### src/rtl/divider_pkg.sv
// Shared constants and state encoding for the iterative restoring divider.
package divider_pkg;
  localparam int DIV_WIDTH = 32;
  localparam int DIV_CNT_W = $clog2(DIV_WIDTH);

  typedef enum logic [1:0] {
    DIV_IDLE = 2'd0,
    DIV_CALC = 2'd1,
    DIV_DONE = 2'd2
  } div_state_e;
endpackage

### src/rtl/div_step.sv
// One combinational radix-2 restoring step: shift in a dividend bit, trial-subtract.
module div_step #(
  parameter int WIDTH = 32
) (
  input  logic [WIDTH:0]   prem,
  input  logic             dbit,
  input  logic [WIDTH-1:0] dsr,
  output logic [WIDTH:0]   prem_nxt,
  output logic             qbit
);
  logic [WIDTH:0]   shifted;
  logic [WIDTH+1:0] diff;

  assign shifted = {prem[WIDTH-1:0], dbit};
  assign diff    = {1'b0, shifted} - {2'b00, dsr};
  // A set prem MSB means the true shifted value exceeds any divisor, so the
  // subtract must succeed; the low bits of diff stay correct under wrap.
  assign qbit     = prem[WIDTH] | ~diff[WIDTH+1];
  assign prem_nxt = qbit ? diff[WIDTH:0] : shifted;
endmodule

### src/rtl/divider.sv
// Iterative signed/unsigned divider: valid/ready operands in, held result out, cancel flush.
module divider
  import divider_pkg::*;
#(
  parameter int WIDTH = DIV_WIDTH
) (
  input  logic             clk,
  input  logic             resetn,
  input  logic             in_valid,
  output logic             in_ready,
  input  logic             div_signed,
  input  logic [WIDTH-1:0] dividend,
  input  logic [WIDTH-1:0] divisor,
  output logic             out_valid,
  input  logic             out_ready,
  output logic [WIDTH-1:0] quotient,
  output logic [WIDTH-1:0] remainder,
  input  logic             cancel
);
  localparam int CW = $clog2(WIDTH);

  div_state_e       state_q, state_d;
  logic [CW-1:0]    cnt_q;
  logic [WIDTH-1:0] dvd_q, dsr_q, raw_q;
  logic [WIDTH:0]   prem_q;
  logic             q_neg_q, r_neg_q, dz_q;

  logic             accept, last_step, step_qbit;
  logic [WIDTH:0]   step_prem;
  logic [WIDTH-1:0] dvd_abs, dsr_abs, q_mag, r_mag, q_fix, r_fix;

  assign accept    = in_valid && in_ready && !cancel;
  assign last_step = (state_q == DIV_CALC) && (cnt_q == CW'(WIDTH-1));

  assign dvd_abs = (div_signed && dividend[WIDTH-1]) ? -dividend : dividend;
  assign dsr_abs = (div_signed && divisor[WIDTH-1])  ? -divisor  : divisor;

  div_step #(.WIDTH(WIDTH)) u_step (
    .prem     (prem_q),
    .dbit     (dvd_q[WIDTH-1]),
    .dsr      (dsr_q),
    .prem_nxt (step_prem),
    .qbit     (step_qbit)
  );

  // Quotient bits shift into the vacated low end of the dividend register.
  assign q_mag = {dvd_q[WIDTH-2:0], step_qbit};
  assign r_mag = step_prem[WIDTH-1:0];
  assign q_fix = dz_q ? '1    : (q_neg_q ? -q_mag : q_mag);
  assign r_fix = dz_q ? raw_q : (r_neg_q ? -r_mag : r_mag);

  always_ff @(posedge clk or negedge resetn) begin
    if (!resetn) state_q <= DIV_IDLE;
    else         state_q <= state_d;
  end

  always_comb begin
    state_d = state_q;
    unique case (state_q)
      DIV_IDLE: if (accept)    state_d = DIV_CALC;
      DIV_CALC: if (last_step) state_d = DIV_DONE;
      DIV_DONE: if (out_ready) state_d = DIV_IDLE;
      default:                 state_d = DIV_IDLE;
    endcase
    if (cancel) state_d = DIV_IDLE;
  end

  always_comb begin
    in_ready  = (state_q == DIV_IDLE);
    out_valid = (state_q == DIV_DONE);
  end

  always_ff @(posedge clk or negedge resetn) begin
    if (!resetn) begin
      cnt_q     <= '0;
      dvd_q     <= '0;
      dsr_q     <= '0;
      raw_q     <= '0;
      prem_q    <= '0;
      q_neg_q   <= 1'b0;
      r_neg_q   <= 1'b0;
      dz_q      <= 1'b0;
      quotient  <= '0;
      remainder <= '0;
    end else if (accept) begin
      cnt_q   <= '0;
      dvd_q   <= dvd_abs;
      dsr_q   <= dsr_abs;
      raw_q   <= dividend;
      prem_q  <= '0;
      q_neg_q <= div_signed && (dividend[WIDTH-1] ^ divisor[WIDTH-1]);
      r_neg_q <= div_signed && dividend[WIDTH-1];
      dz_q    <= (divisor == '0);
    end else if (state_q == DIV_CALC && !cancel) begin
      cnt_q  <= cnt_q + 1'b1;
      dvd_q  <= q_mag;
      prem_q <= step_prem;
      if (last_step) begin
        quotient  <= q_fix;
        remainder <= r_fix;
      end
    end
  end
endmodule

### config.mk
export PLATFORM = asap7
export DESIGN_NAME = divider
export DESIGN_NICKNAME = d
export VERILOG_FILES = /design/src/rtl/divider_pkg.sv /design/src/rtl/div_step.sv /design/src/rtl/divider.sv
export SDC_FILE = /design/constraint.sdc
export NUM_CORES = 1
export LEC_CHECK = 0
export ABC_AREA = 1
export BUFFER_PORTS_ARGS = -buffer_cell BUFx2_ASAP7_75t_R
export CAP_MARGIN = 20
export CORE_ASPECT_RATIO = 0.75
export CORE_MARGIN = 1
export CORE_UTILIZATION = 51
export CORNER = BC
export CTS_BUF_LIST = BUFx2_ASAP7_75t_R
export DETAILED_ROUTE_END_ITERATION = 8
export MAX_ROUTING_LAYER = M5
export PLACE_DENSITY = 0.77
export SYNTH_ARGS = -nofsm -noshare
export SYNTH_HDL_FRONTEND = slang
export SYNTH_SLANG_ARGS = --single-unit
### constraint.sdc
# times in ps, capacitances in fF
create_clock -name clk -period 590 [get_ports clk]
set_input_delay 29.5 -clock clk [delete_from_list [all_inputs] [get_ports clk]]
set_output_delay 29.5 -clock clk [all_outputs]
set_load 5 [all_outputs]
[Yosys cells after proc, flatten, opt, wreduce, memory -nomap -nowiden]
Cells that the tools add are included.
Operators by class
  order comparisons: 0
  divide/modulo/power cells: 0
  $add $sub $neg: 6
  reductions and logical operators: 13
  equality and inequality tests: 6
  mux-type cells: 18
  multipliers: 0
  bitwise gates (word level): 4
  shifts and indexed selects: 0
Operator list (number)
  two-way mux 32 bit: 8
  negation 32 bit: 4
  two-way mux 33 bit: 3
  subtractor 33 x 32 -> 34 bit: 1
  zero test 32 bit: 1
  two-way mux 5 bit: 2
  two-way mux 2 bit: 4
  logical AND 1 bit: 7
  inequality test 3 x 1 -> 1 bit (second input constant): 2
  case mux 2 bit (3 select lines): 1
  AND reduction 3 bit: 2
  adder 5 x 1 -> 5 bit (second input constant): 1
  equality test 5 bit (second input constant): 1
  inequality test 3 bit (second input constant): 1
  equality test 2 x 1 -> 1 bit (second input constant): 1
  equality test 2 bit (second input constant): 1
  zero test 2 bit: 1
  NOT 1 bit: 2
  nonzero test 2 bit: 1
  zero test 1 bit: 1
  bitwise OR 1 bit: 1
  bitwise XOR 1 bit: 1
Storage, ports and cells
  latch bits: 0
  bits in writable memories: 0
  logic and storage cells: 58
  ROM bits: 0
  output and inout bits: 66
  flip-flop bits (word level): 203
  memories kept: 0

[Depth between registers and ports, before layout]
Gate-level depths: netlist of run 1.
  word-level depth: 7
  depth in mapped cells: 23
  mapped depth without buffers: 22

[By module]
Synthesis of run 1 repeated with hierarchy kept, for this count alone.
Second synthesis, totals
  cell total of the unflattened synthesis: 2213
  area total of the unflattened synthesis: 262.892 sq um
By module, submodules not included
  divider: cells each 1620, area an instance 206.365 sq um, instances 1, seq. area each 76.953 sq um
  div_step: cells each 593, area an instance 56.527 sq um, instances 1, seq. area each 0.000 sq um

[Least setup slack after synthesis of run 1]
No wires, ideal clock.
  path kind: register to register
  start: register dvd_q[31]
  end: register remainder[26]
  setup slack: 182.7 ps
  cell stages (with the launch flop): 22
  library setup time: 15.1 ps
  path buffers: 1
  period minus slack after synthesis: 407.3 ps
  arrival time: 392.2 ps
  cells stage by stage: DFFASRHQNx1 INVx1 NOR2x1 FAx1 INVx1 NOR2x1 OAI21x1 OAI21x1 AOI21x1 OAI21x1 NOR2x2 BUFx3 NAND3x1 NAND2x1 NAND2x1 NOR2x1 NAND2x1 OAI21x1 NAND3x1 XOR2x2 NOR2x1 OAI21x1
Between the ends
  cells in the longest elaborated chain, start to end: 7
Ends and longest elaborated chain
  from (decl): RTL line divider.sv:24  | logic [WIDTH-1:0] dvd_q, dsr_q, raw_q;
  from (signal assigned): RTL line divider.sv:87  | dvd_q <= dvd_abs;
  from (signal assigned): RTL line divider.sv:96  | dvd_q <= q_mag;
  subtractor 33 x 32 -> 34 bit: RTL line div_step.sv:15  | assign diff = {1'b0, shifted} - {2'b00, dsr};
  NOT 1 bit: RTL line div_step.sv:18  | assign qbit = prem[WIDTH] | ~diff[WIDTH+1];
  bitwise OR 1 bit: RTL line div_step.sv:18
  two-way mux 33 bit *: RTL line div_step.sv:19  | assign prem_nxt = qbit ? diff[WIDTH:0] : shifted;
  negation 32 bit: RTL line divider.sv:50  | assign r_fix = dz_q ? raw_q : (r_neg_q ? -r_mag : r_mag);
  two-way mux 32 bit * (2 in a row): RTL line divider.sv:50
  to (signal assigned): RTL line divider.sv:100  | remainder <= r_fix;
  to (decl): RTL line divider.sv:17  | output logic [WIDTH-1:0] remainder,
Every way passes the cells marked *; elsewhere a longest branch is shown, timed or not.
A chain may end at the register's enable or synchronous reset.

[Worst setup path in the final report of run 1]
Ends and elaborated chain as after synthesis.

==> metrics.md, run 1 <==
| Metric | Value |
|---|---|
| Outcome | `complete, no violations` |
| Reg2reg end | `remainder[26]$_DFFE_PN0P_` |
| Tot GR Track Use | `0.169` |
| Total of warnings raised by yosys | `1` |
| Crit path cell chain | `INVx1 -> NOR2x1 -> FAx1 -> INVx1 -> NOR2x1 -> OAI21x1 -> OAI21x1 -> AOI21x1 -> OAI21x1 -> NOR2x2 -> NAND2x2 -> BUFx3 -> NAND2x1 -> NAND2x1 -> NOR2x1 -> NAND2x1 -> OAI21x1 -> NAND3x1 -> XOR2x2 -> NOR2x1 -> OAI21x1` |
| Leakage | `between 150 and 200 nW` |
| Layout Cells excl Fill | `about 2600` |
| CTS tree | `done` |
| Global placement routability congestion | `around 0.70` |
| Final hold vios | `0` |
| Register Area | `approximately 77 sq um` |
| Vias in the first global route | `between 15000 and 20000` |
| Yosys top cell by area | `DFFASRHQNx1` |
| Req. time, crit path | `about 650 ps` |
| Count of cell types in the netlist | `44` |
| FMAX | `1970 MHz` |
| DIE AREA | `around 570 sq um` |
| Worst Tran Pin Value | `309 ps` |
| Clock Tree Buf Depth | `3` |
| Worst-path fanout max | `16` |
| Initial Util | `0.519` |
| Pre-antenna DRT Iters | `4` |
| Mean post-synth cell area | `0.124 sq um` |
| Area grow syn2layout | `13.5%` |
| Placed cell count | `~2400` |
| Final antenna-violating net count | `0` |
| Mapped Cells | `1952` |
| Setup TNS | `0 ps` |
| Vias | `about 19000` |
| Slowest CP cell | `DFFASRHQNx1` |
| Clk slew on worst S/H paths | `18 ps` |
| Most instantiated library cell after synthesis | `INVx1` |
| Footprint of the multi-input gates | `about 150 sq um` |
| Antenna diodes | `0` |
| First-pass GRT wire length | `roughly 9400 um` |
| Final WL | `6170 um` |
| Design Power | `around 3.5 mW` |
| Root buf cell | `BUFx2` |
| WP data arrival | `between 500 and 600 ps` |
| Core Area | `468 sq um` |
| Post-synthesis sequential area ratio | `0.317` |
| Pwr/cell area | `between 10000 and 15000 nW/um^2` |
| Cell mode on critical path | `OAI21x1` |
| Largest net degree at the start of global routing | `around 120` |
| Finish-stage setup viols | `0` |
| Via density | `about 7.5` |
| Latest clock arrival within the worst-skew pair | `72 ps` |
| Max-slew violations | `0` |
| Detail Placement HPWL | `~4700 um` |
| Share of layout cells above drive strength 1 | `0.257` |
| Top post-synthesis cells by count | `295 x INVx1, 205 x NOR2x1, 203 x DFFASRHQNx1` |
| M3 wire length | `roughly 2800 um` |
| Max-cap viol count | `0` |
| Synthesized area | `243 sq um` |
| Crit start category | `flip-flop` |
| Final Critical Period | `roughly 510 ps` |
| R2R cell count | `21` |
| Fraction of registers with async set/reset | `1.00` |
| TritonCTS Sinks | `approximately 200` |
| Synth area leaders | `DFFASRHQNx1 32%, NOR2x1 7.4%, OAI21x1 7.2%` |
| Max incr delay on CP | `between 50 and 60 ps` |
| Boundary Pins | `roughly 140` |
| H-tree levels | `2` |
| Initial DRC Count | `~400` |
| Worst Setup End Kind | `flip-flop` |
| Wire per inst | `about 2.4 um` |
| # fillers | `2475` |
| Yosys top cell area share | `0.317` |
| Worst reg2reg setup slack | `between 80 and 90 ps` |
| Port Buffers | `between 100 and 150` |
| Worst Clk Skew | `slightly above 7 ps` |
| #FFs+latches synth | `around 200` |
| Crit Path Category | `flip-flop to flip-flop` |
| M4 WL post-DR | `907 um` |
| Worst slew margin | `0.0337` |
| # DRC | `0` |
| Hold Crit Class | `input port to async pin` |
| Chip width | `approximately 27 um` |
| Core Rows | `69` |
| Unrepaired setup endpoints after global routing | `false` |
| VDD IR max | `between 5000 and 6000 uV` |
| Final global-route overflow total | `0` |
| Die H | `20.9 um` |
| Layout Nets | `approximately 2500` |
| Final critical-path share of the clock period | `0.862` |
| Prevailing post-synth register cell | `DFFASRHQNx1` |
| Worst r2r src | `dvd_q[31]$_DFFE_PN0P_` |
| Num CTS Buffers | `37` |
| M2 WL | `~2300 um` |
| CTS resizes | `0` |
-- layer usage --
layer | vias up | part of all wire | GRT usage
M7 | - | 0 | -
M6 | 0 | 0 | -
M5 | 0 | 0.026 | 0.0221
M4 | 182 | 0.15 | 0.0351
M3 | 1564 | 0.46 | 0.247
M2 | 10634 | 0.37 | 0.331
M1 | 7089 | - | -
-- cells by family (layout without fill, tap and decap cells) --
kind of cell,after synthesis,count (layout),synth area share
AOI/OAI and AO/OA,617,617,0.280
xor gates and xnor gates,120,120,0.0797
adders and majority gates,2,2,0.00138
buffers and inverters,394,657,0.0847
DFF,203,203,0.317
other,1,203,0.000180
and+or+nand+nor,615,615,0.237
-- through the flow --
stage	setup slack (ps)	area [sq um]	util	hold slack [ps]
after global placement	101	261	0.557	37.8
after detailed placement	90.6	261	0.557	38.3
after global routing	59.3	275	0.589	0.168
final	81.5	275	0.589	1.91
after CTS	85.4	274	0.587	0.0206
after floorplan	183	251	-	12.6
-- critical path: cells and delay by family, from the launching register on --
family / cells / cell delay (ps)
compound gates: 6 / 88
xor+xnor: 1 / 30
fa+ha+maj: 1 / 24
buf+inv: 3 / 80
flops: 1 / 51
simple gates: 10 / 212
-- sequential cells by signal (all words and copies together) (netlist names) --
signal     flops
state_q        2
remainder     32
raw_q         32
quotient      32
r_neg_q        1
dsr_q         32
dz_q           1
dvd_q         32
cnt_q          5
prem_q        33
q_neg_q        1
-- cell usage in the layout, fill, tap and decap left out, types with 2 or more instances in the layout --
cell type	instances
INVx2	16
AOI22x1	29
NOR2x1	205
OR5x1	6
AO32x1	18
OA21x2	54
AO221x1	6
OA22x2	4
OAI22x1	21
BUFx3	14
AND2x2	49
INVx1	294
AOI221x1	2
AO21x1	196
AND4x1	8
AND3x1	88
NAND2x2	5
AOI211x1	4
TIEHIx1	203
BUFx2	330
XOR2x1	3
AO22x1	26
NAND2x1	190
OR3x1	2
XNOR2x2	33
AOI21x1	101
DFFASRHQNx1	203
NAND3x1	22
OR4x1	7
XOR2x2	81
OAI21x1	150
OA211x2	6
AND5x1	2
NOR3x1	7
XNOR2x1	3
OR2x2	12
NOR2x2	9
-- power breakdown --
| part | total (mW) | switching (mW) | leakage, nW | internal (mW) |
|---|---|---|---|---|
| Clock | 0.316 | 0.203 | 2.46 | 0.113 |
| Sequential | 0.711 | 0.148 | 23.7 | 0.562 |
| Combinational | 2.47 | 1.51 | 128 | 0.963 |
-- worst max path at each step --
| stage | from | to | slack [ps] | cells after the start |
|---|---|---|---|---|
| 4_1_cts | dvd_q[31]$_DFFE_PN0P_ | remainder[26]$_DFFE_PN0P_ | 85 | 21 |
| 3_3_place_gp | dvd_q[31]$_DFFE_PN0P_ | remainder[26]$_DFFE_PN0P_ | 101 | 21 |
| 2_1_floorplan | dvd_q[31]$_DFFE_PN0P_ | remainder[26]$_DFFE_PN0P_ | 183 | 21 |
| 5_1_grt | dvd_q[31]$_DFFE_PN0P_ | remainder[26]$_DFFE_PN0P_ | 59 | 21 |
| 3_5_place_dp | dvd_q[31]$_DFFE_PN0P_ | remainder[26]$_DFFE_PN0P_ | 91 | 21 |
| 6_report | dvd_q[31]$_DFFE_PN0P_ | remainder[26]$_DFFE_PN0P_ | 82 | 21 |
-- what timing repair did --
item                       in CTS  in global routing
setup buffers                   0                  0
setup endpoints to repair       0                  0
hold buffers                  132                 15
hold endpoints to repair      121                 16
-- final cells by class --
class,instances,area share
inverter,301,0.0482
multi-input combinational,1354,0.527
tap,173,0.0183
tie,203,0.0322
timing repair buffer,297,0.0797
clock buffer,49,0.0130
sequential,203,0.279
clock inverter,10,0.00212
Note: power is estimated with default switching activity, not from simulation.
==> run 2, diff against run 1 <==
Settings changed: ABC_AREA 1 to unset, REMOVE_ABC_BUFFERS set to 1.
==> metrics.md, run 2 <==
| Metric | Value |
|---|---|
| Layout Nets | `2180 (-12%)` |
| Max-slew violations | `0 (unchanged)` |
| Prevailing post-synth register cell | `DFFASRHQNx1` |
| Pre-antenna DRT Iters | `4 (unchanged)` |
| Top post-synthesis cells by count | `203 x DFFASRHQNx1, 140 x AO21x1, 138 x INVx1` |
| Worst Slack Setup Final | `92.3 ps (+10.8 ps)` |
| CTS tree | `done` |
| Count of cell types in the netlist | `40 (-9.1%)` |
| Hold Startpoint | `divisor[13]` |
| Total of warnings raised by yosys | `1 (unchanged)` |
| # fillers | `2280 (-7.9%)` |
| Finish-stage setup viols | `0 (unchanged)` |
| DIE AREA | `531 sq um (-6.4%)` |
| Hold EP | `dsr_q[13]$_DFFE_PN0P_` |
| Yosys top cell by area | `DFFASRHQNx1` |
| Pwr/cell area | `10600 nW/um^2 (-16%)` |
| Core Area | `439 sq um (-6.2%)` |
| Area grow syn2layout | `15.1%` |
| Footprint of the multi-input gates | `135 sq um (-6.9%)` |
| Synthesized area | `226 sq um (-7.0%)` |
| Commonest non-fill, non-tap cells in the layout | `365 x BUFx2, 203 x DFFASRHQNx1, 203 x TIEHIx1` |
| Largest Register | `prem_q` |
| Core Rows | `67 (-2.9%)` |
| First-pass GRT wire length | `8200 um (-13%)` |
| Final WL | `5330 um (-14%)` |
| Final global-route overflow total | `0 (unchanged)` |
| Crit start category | `flip-flop` |
| Layout Cells excl Fill | `2265 (-13%)` |
| Yosys top cell area share | `0.341 (+0.0238)` |
| Root buf cell | `BUFx2` |
| # DRC | `0 (unchanged)` |
| Crit Path Category | `flip-flop to flip-flop` |
| Tot GR Track Use | `0.153 (-0.0153)` |
| Mapped Cells | `1640 (-16%)` |
| M2 WL | `1890 um (-17%)` |
| Chip width | `26.3 um (-3.3%)` |
| Worst slew margin | `0.291 (+0.258)` |
| Worst Setup End Kind | `flip-flop` |
| Fraction of registers with async set/reset | `1.00 (unchanged)` |
| Most common cell after layout, fill and taps aside | `BUFx2` |
| Max FFs per register | `33 (unchanged)` |
| Unrepaired setup endpoints after global routing | `false` |
| Hold Crit Class | `input port to flip-flop` |
| Die H | `20.2 um (-3.2%)` |
| Share of layout cells above drive strength 1 | `0.422 (+0.166)` |
| Worst reg2reg setup slack | `92 ps (+11 ps)` |
| Post-CTS Hold Buffers | `159 (+20%)` |
| Placed cell count | `2023 (-15%)` |
| Global placement routability congestion | `0.678 (-2.8%)` |
| Req. time, crit path | `645 ps (about the same)` |
| Hold path cells | `5` |
| Clk slew on worst S/H paths | `20 ps (+2 ps)` |
| Reg2reg end | `remainder[30]$_DFFE_PN0P_` |
| Outcome | `complete, no violations` |
| Mean post-synth cell area | `0.138 sq um (+11%)` |
| #FFs+latches synth | `203 (unchanged)` |
| CTS resizes | `0 (unchanged)` |
| H-tree levels | `2 (unchanged)` |
| Worst Tran Pin Value | `227 ps (-82.5 ps)` |
| Vias in the first global route | `15929 (-8.8%)` |
| Leakage | `153 nW (-0.27%)` |
| Post-synthesis sequential area ratio | `0.341 (+0.0238)` |
| Register Area | `77.0 sq um (unchanged)` |
| Pre-CTS WS | `103 ps (+12.2 ps)` |
| Boundary Pins | `136 (unchanged)` |
| Most instantiated library cell after synthesis | `DFFASRHQNx1` |
| VDD IR max | `5270 uV (-7.4%)` |
| Final critical-path share of the clock period | `0.844 (-0.0183)` |
| M4 WL post-DR | `748 um (-18%)` |
| Largest net degree at the start of global routing | `71 (-42%)` |
| Vias | `17882 (-8.2%)` |
| Latest clock arrival within the worst-skew pair | `71 ps (about the same)` |
| Final antenna-violating net count | `0 (unchanged)` |
| Clock Tree Buf Depth | `3 (unchanged)` |
| M3 wire length | `2530 um (-10%)` |
| Initial Util | `0.514 (-0.00414)` |
| Port Buffers | `135 (unchanged)` |
| Num CTS Buffers | `36 (-2.7%)` |
| Detail Placement HPWL | `3880 um (-17%)` |
| FMAX | `2010 MHz (+2.2%)` |
| WP data arrival | `553 ps (-12 ps)` |
| Final hold vios | `0 (unchanged)` |
| Setup TNS | `0 ps (unchanged)` |
| Worst-path fanout max | `13 (-3)` |
| Worst r2r src | `dvd_q[31]$_DFFE_PN0P_` |
| Postcts setup bufs | `0 (unchanged)` |
| CP startpoint | `dvd_q[31]$_DFFE_PN0P_` |
| Synth area leaders | `DFFASRHQNx1 34%, XNOR2x2 9.3%, AO21x1 5.4%` |
| Initial DRC Count | `463 (+14%)` |
| Wire per inst | `2.35 um (-1.3%)` |
| Final Critical Period | `498 ps (-10.8 ps)` |
| Max-cap viol count | `0 (unchanged)` |
| TritonCTS Sinks | `203 (unchanged)` |
| Worst Clk Skew | `7.28 ps (+0.152 ps)` |
| Antenna diodes | `0 (unchanged)` |
| Via density | `7.89 (+5.0%)` |
| R2R cell count | `14 (-33%)` |
==> run 2: changes by cell type after synthesis, moves of 53 or more <==
cell / change
OAI21x1: -106
INVx1: -157
AOI21x1: -60
AO21x1: -56
NOR2x1: -166
AND2x2: +53
NAND2x1: -99
OR3x1: +65
XNOR2x2: +98
==> run 2: how the worst max path moves through the flow <==
stage | endpoint | slack (ps) | cells after the start
finish | remainder[30]$_DFFE_PN0P_ | 92 | 14
global route | remainder[30]$_DFFE_PN0P_ | 80 | 14
CTS | remainder[30]$_DFFE_PN0P_ | 100 | 14
detailed placement | remainder[30]$_DFFE_PN0P_ | 103 | 14
global placement | remainder[30]$_DFFE_PN0P_ | 110 | 14
floorplan | dvd_q[22]$_DFFE_PN0P_ | -6 | 5
==> run 2: cells by family after synthesis <==
family          count (synthesis)  share of synthesized area
compound gates                539                      0.279
xor+xnor                      165                      0.117
fa+ha+maj                      14                    0.00846
buf+inv                       241                     0.0603
flops                         203                      0.341
other cells                     1                   0.000194
simple gates                  477                      0.194
==> run 2: per-stage QoR <==
stage	area (sq um)	hold slack, ps	power (mW)	util
global placement	242	38.0	2.38	0.552
finish	260	5.53	2.76	0.592
detailed placement	242	38.6	2.40	0.552
global route	260	-0.175	2.85	0.592
CTS	258	0.0285	2.74	0.588
floorplan	227	12.6	2.19	-
==> run 2: where the power goes <==
part / total (mW) / internal, mW / switching, mW
sequential: 0.736 / 0.562 / 0.173
clock: 0.314 / 0.114 / 0.201
combinational: 1.71 / 0.885 / 0.826
total: 2.76 / 1.56 / 1.20
==> run 2: area by class of cell <==
type / instances / share of cell area
clock buffer: 49 / 0.0138
clock inverter: 11 / 0.00247
inverter: 138 / 0.0232
multi-input combinational: 1195 / 0.521
sequential: 203 / 0.296
tap: 134 / 0.0150
tie: 203 / 0.0342
timing repair buffer: 332 / 0.0944
==> run 2: critical path: stages, from the launching register on <==
cell	delay, ps
DFFASRHQNx1	59
AND2x2	26
FAx1	22
MAJx2	26
OA211x2	27
OA21x2	23
OR3x1	19
AOI21x1	29
NAND2x1	42
OA21x2	31
AND4x1	53
AND4x1	50
AND4x1	31
OR4x1	15
AND3x1	18
==> run 2: layer usage <==
layer,up-vias,GRT usage,share of wire
M7,-,-,0
M6,0,-,0
M5,0,0.0231,0.028
M4,161,0.0293,0.14
M3,1384,0.232,0.48
M2,9812,0.291,0.36
M1,6525,-,-
==> run 3, diff against run 2 <==
Clock period 590 ps to 480 ps, I/O delays scaled along.
==> metrics.md, run 3 (same netlist as run 2, synthesis figures left out) <==
| Metric | Value |
|---|---|
| Outcome | `complete, no violations` |
| Final critical-path share of the clock period | `0.968 (+0.125)` |
| Crit start category | `flip-flop` |
| Port Buffers | `135 (unchanged)` |
| Wire per inst | `2.36 um (+0.52%)` |
| Design Power | `3.47 mW (+26%)` |
| Largest net degree at the start of global routing | `52 (-27%)` |
| Max-slew violations | `0 (unchanged)` |
| Pre-antenna DRT Iters | `4 (unchanged)` |
| Pwr/cell area | `13100 nW/um^2 (+23%)` |
| Worst Clk Skew | `7.29 ps (+0.0155 ps)` |
| R2R cell count | `16 (+2)` |
| Hold Startpoint | `dividend[21]` |
| # DRC | `0 (unchanged)` |
| Most common cell after layout, fill and taps aside | `BUFx2` |
| TritonCTS Sinks | `203 (unchanged)` |
| Die H | `20.2 um (unchanged)` |
| Hold EP | `dvd_q[21]$_DFFE_PN0P_` |
| M2 WL | `2000 um (+5.4%)` |
| CTS tree | `done` |
| Initial Util | `0.514 (unchanged)` |
| Latest clock arrival within the worst-skew pair | `71 ps (about the same)` |
| Largest Register | `prem_q` |
| Leakage | `158 nW (+3.3%)` |
| Max-cap viol count | `0 (unchanged)` |
| Worst reg2reg setup slack | `15 ps (-77 ps)` |
| Crit Path Category | `flip-flop to flip-flop` |
| FMAX | `2150 MHz (+7.1%)` |
| Hold path cells | `5 (unchanged)` |
| First-pass GRT wire length | `8500 um (+3.6%)` |
| Commonest non-fill, non-tap cells in the layout | `389 x BUFx2, 203 x DFFASRHQNx1, 203 x TIEHIx1` |
| Reg2reg end | `remainder[29]$_DFFE_PN0P_` |
| WP data arrival | `517 ps (-36 ps)` |
| Min Hold Slack | `2.52 ps (-3.01 ps)` |
| Worst-path fanout max | `13 (unchanged)` |
| Layout Nets | `2240 (+2.8%)` |
| Req. time, crit path | `533 ps (-113 ps)` |
| Detail Placement HPWL | `3980 um (+2.5%)` |
| VDD IR max | `6730 uV (+28%)` |
| Num CTS Buffers | `36 (unchanged)` |
| Post-Place Cell Area | `246 sq um (+1.4%)` |
| Finish-stage setup viols | `0 (unchanged)` |
| Layout Cell Area excl Fill | `265 sq um (+1.9%)` |
| Area grow syn2layout | `17.3%` |
| Vias | `18287 (+2.3%)` |
| Final Critical Period | `465 ps (-33.0 ps)` |
| Antenna diodes | `0 (unchanged)` |
| Final WL | `5490 um (+3.1%)` |
| Vias in the first global route | `16350 (+2.6%)` |
| Worst slew margin | `0.280 (-0.0115)` |
| Core Area | `439 sq um (unchanged)` |
| DIE AREA | `531 sq um (unchanged)` |
| Tot GR Track Use | `0.159 (+0.00549)` |
| H-tree levels | `2 (unchanged)` |
| Worst Slack Setup Final | `15.3 ps (-77.0 ps)` |
| Share of layout cells above drive strength 1 | `0.439 (+0.0162)` |
| M4 WL post-DR | `719 um (-3.9%)` |
| Worst Setup End Kind | `flip-flop` |
| Hold Crit Class | `input port to flip-flop` |
| Pre-CTS WS | `11.3 ps (-91.5 ps)` |
| Global placement routability congestion | `0.679 (+0.24%)` |
| M3 wire length | `2610 um (+2.9%)` |
| Max FFs per register | `33 (unchanged)` |
| Root buf cell | `BUFx2` |
| Boundary Pins | `136 (unchanged)` |
| Core Rows | `67 (unchanged)` |
| Worst r2r src | `dsr_q[0]$_DFFE_PN0P_` |
| Clk slew on worst S/H paths | `18 ps (-2 ps)` |
| Chip width | `26.3 um (unchanged)` |
| Unrepaired setup endpoints after global routing | `false` |
| Clock Tree Buf Depth | `3 (unchanged)` |
| Worst Tran Pin Value | `230 ps (+3.66 ps)` |
| Initial DRC Count | `480 (+3.7%)` |
| Final hold vios | `0 (unchanged)` |
| Via density | `7.87 (-0.29%)` |
| Final global-route overflow total | `0 (unchanged)` |
| Final antenna-violating net count | `0 (unchanged)` |
-- run 3: cell count changes in the layout (fill, tap and decap cells not counted), sizes merged --
cell / before / now
BUF: 381 / 445
INV: 149 / 143
-- run 3: layer usage --
layer / up-vias / GRT usage / share of wire
M1: 6643 / - / -
M2: 10108 / 0.305 / 0.36
M3: 1374 / 0.239 / 0.47
M4: 162 / 0.0266 / 0.13
M5: 0 / 0.0251 / 0.030
M6: 0 / - / 0
M7: - / - / 0
-- run 3: what timing repair did --
action | CTS | global route
setup buffers | 0 | 2
endpoints found under the setup margin | 0 | 11
resized for setup | 0 | 2
hold buffers | 192 | 10
endpoints found under the hold margin | 166 | 10
-- run 3: per-stage QoR --
step / instances / setup TNS, ps / util
2_1_floorplan: 1739 / -6167 / -
3_3_place_gp: 2061 / 0 / 0.560
3_5_place_dp: 2061 / 0 / 0.560
4_1_cts: 2311 / 0 / 0.601
5_1_grt: 2323 / 0 / 0.604
6_report: 2323 / 0 / 0.604
-- run 3: area by class of cell --
class / count / area [sq um]
timing repair buffer: 392 / 29.6
multi-input combinational: 1195 / 135
clock buffer: 53 / 3.86
tie: 203 / 8.88
fill: 2291 / 174
clock inverter: 5 / 0.306
sequential: 203 / 77.0
inverter: 138 / 6.04
tap: 134 / 3.91
-- run 3: worst max-delay path by stage --
stage | startpoint | cells after the start | slack [ps] | endpoint
after floorplan | state_q[0]$_DFFE_PN0P_ | 5 | -116 | dvd_q[22]$_DFFE_PN0P_
after global placement | dsr_q[0]$_DFFE_PN0P_ | 16 | 18 | remainder[30]$_DFFE_PN0P_
after detailed placement | dsr_q[0]$_DFFE_PN0P_ | 16 | 11 | remainder[30]$_DFFE_PN0P_
after CTS | dsr_q[0]$_DFFE_PN0P_ | 16 | 5 | remainder[30]$_DFFE_PN0P_
after global routing | dsr_q[0]$_DFFE_PN0P_ | 16 | 7 | remainder[29]$_DFFE_PN0P_
final | dsr_q[0]$_DFFE_PN0P_ | 16 | 15 | remainder[29]$_DFFE_PN0P_
-- run 3: critical path: stages (launching register included) --
cell and delay (ps):
DFFASRHQNx1 45, INVx1 11, AND2x2 17, FAx1 18, MAJx2 28, OA211x2 30
OA21x2 23, OR3x1 28, AOI21x1 24, BUFx3 25, AND2x2 34, OA31x2 33
AND5x1 35, AND5x1 36, OA21x2 19, OA211x2 19, AO21x1 13
-- run 3: power breakdown --
group | total [mW] | switching, mW | internal [mW]
Sequential | 0.861 | 0.169 | 0.691
Clock | 0.389 | 0.243 | 0.147
Combinational | 2.22 | 1.07 | 1.15
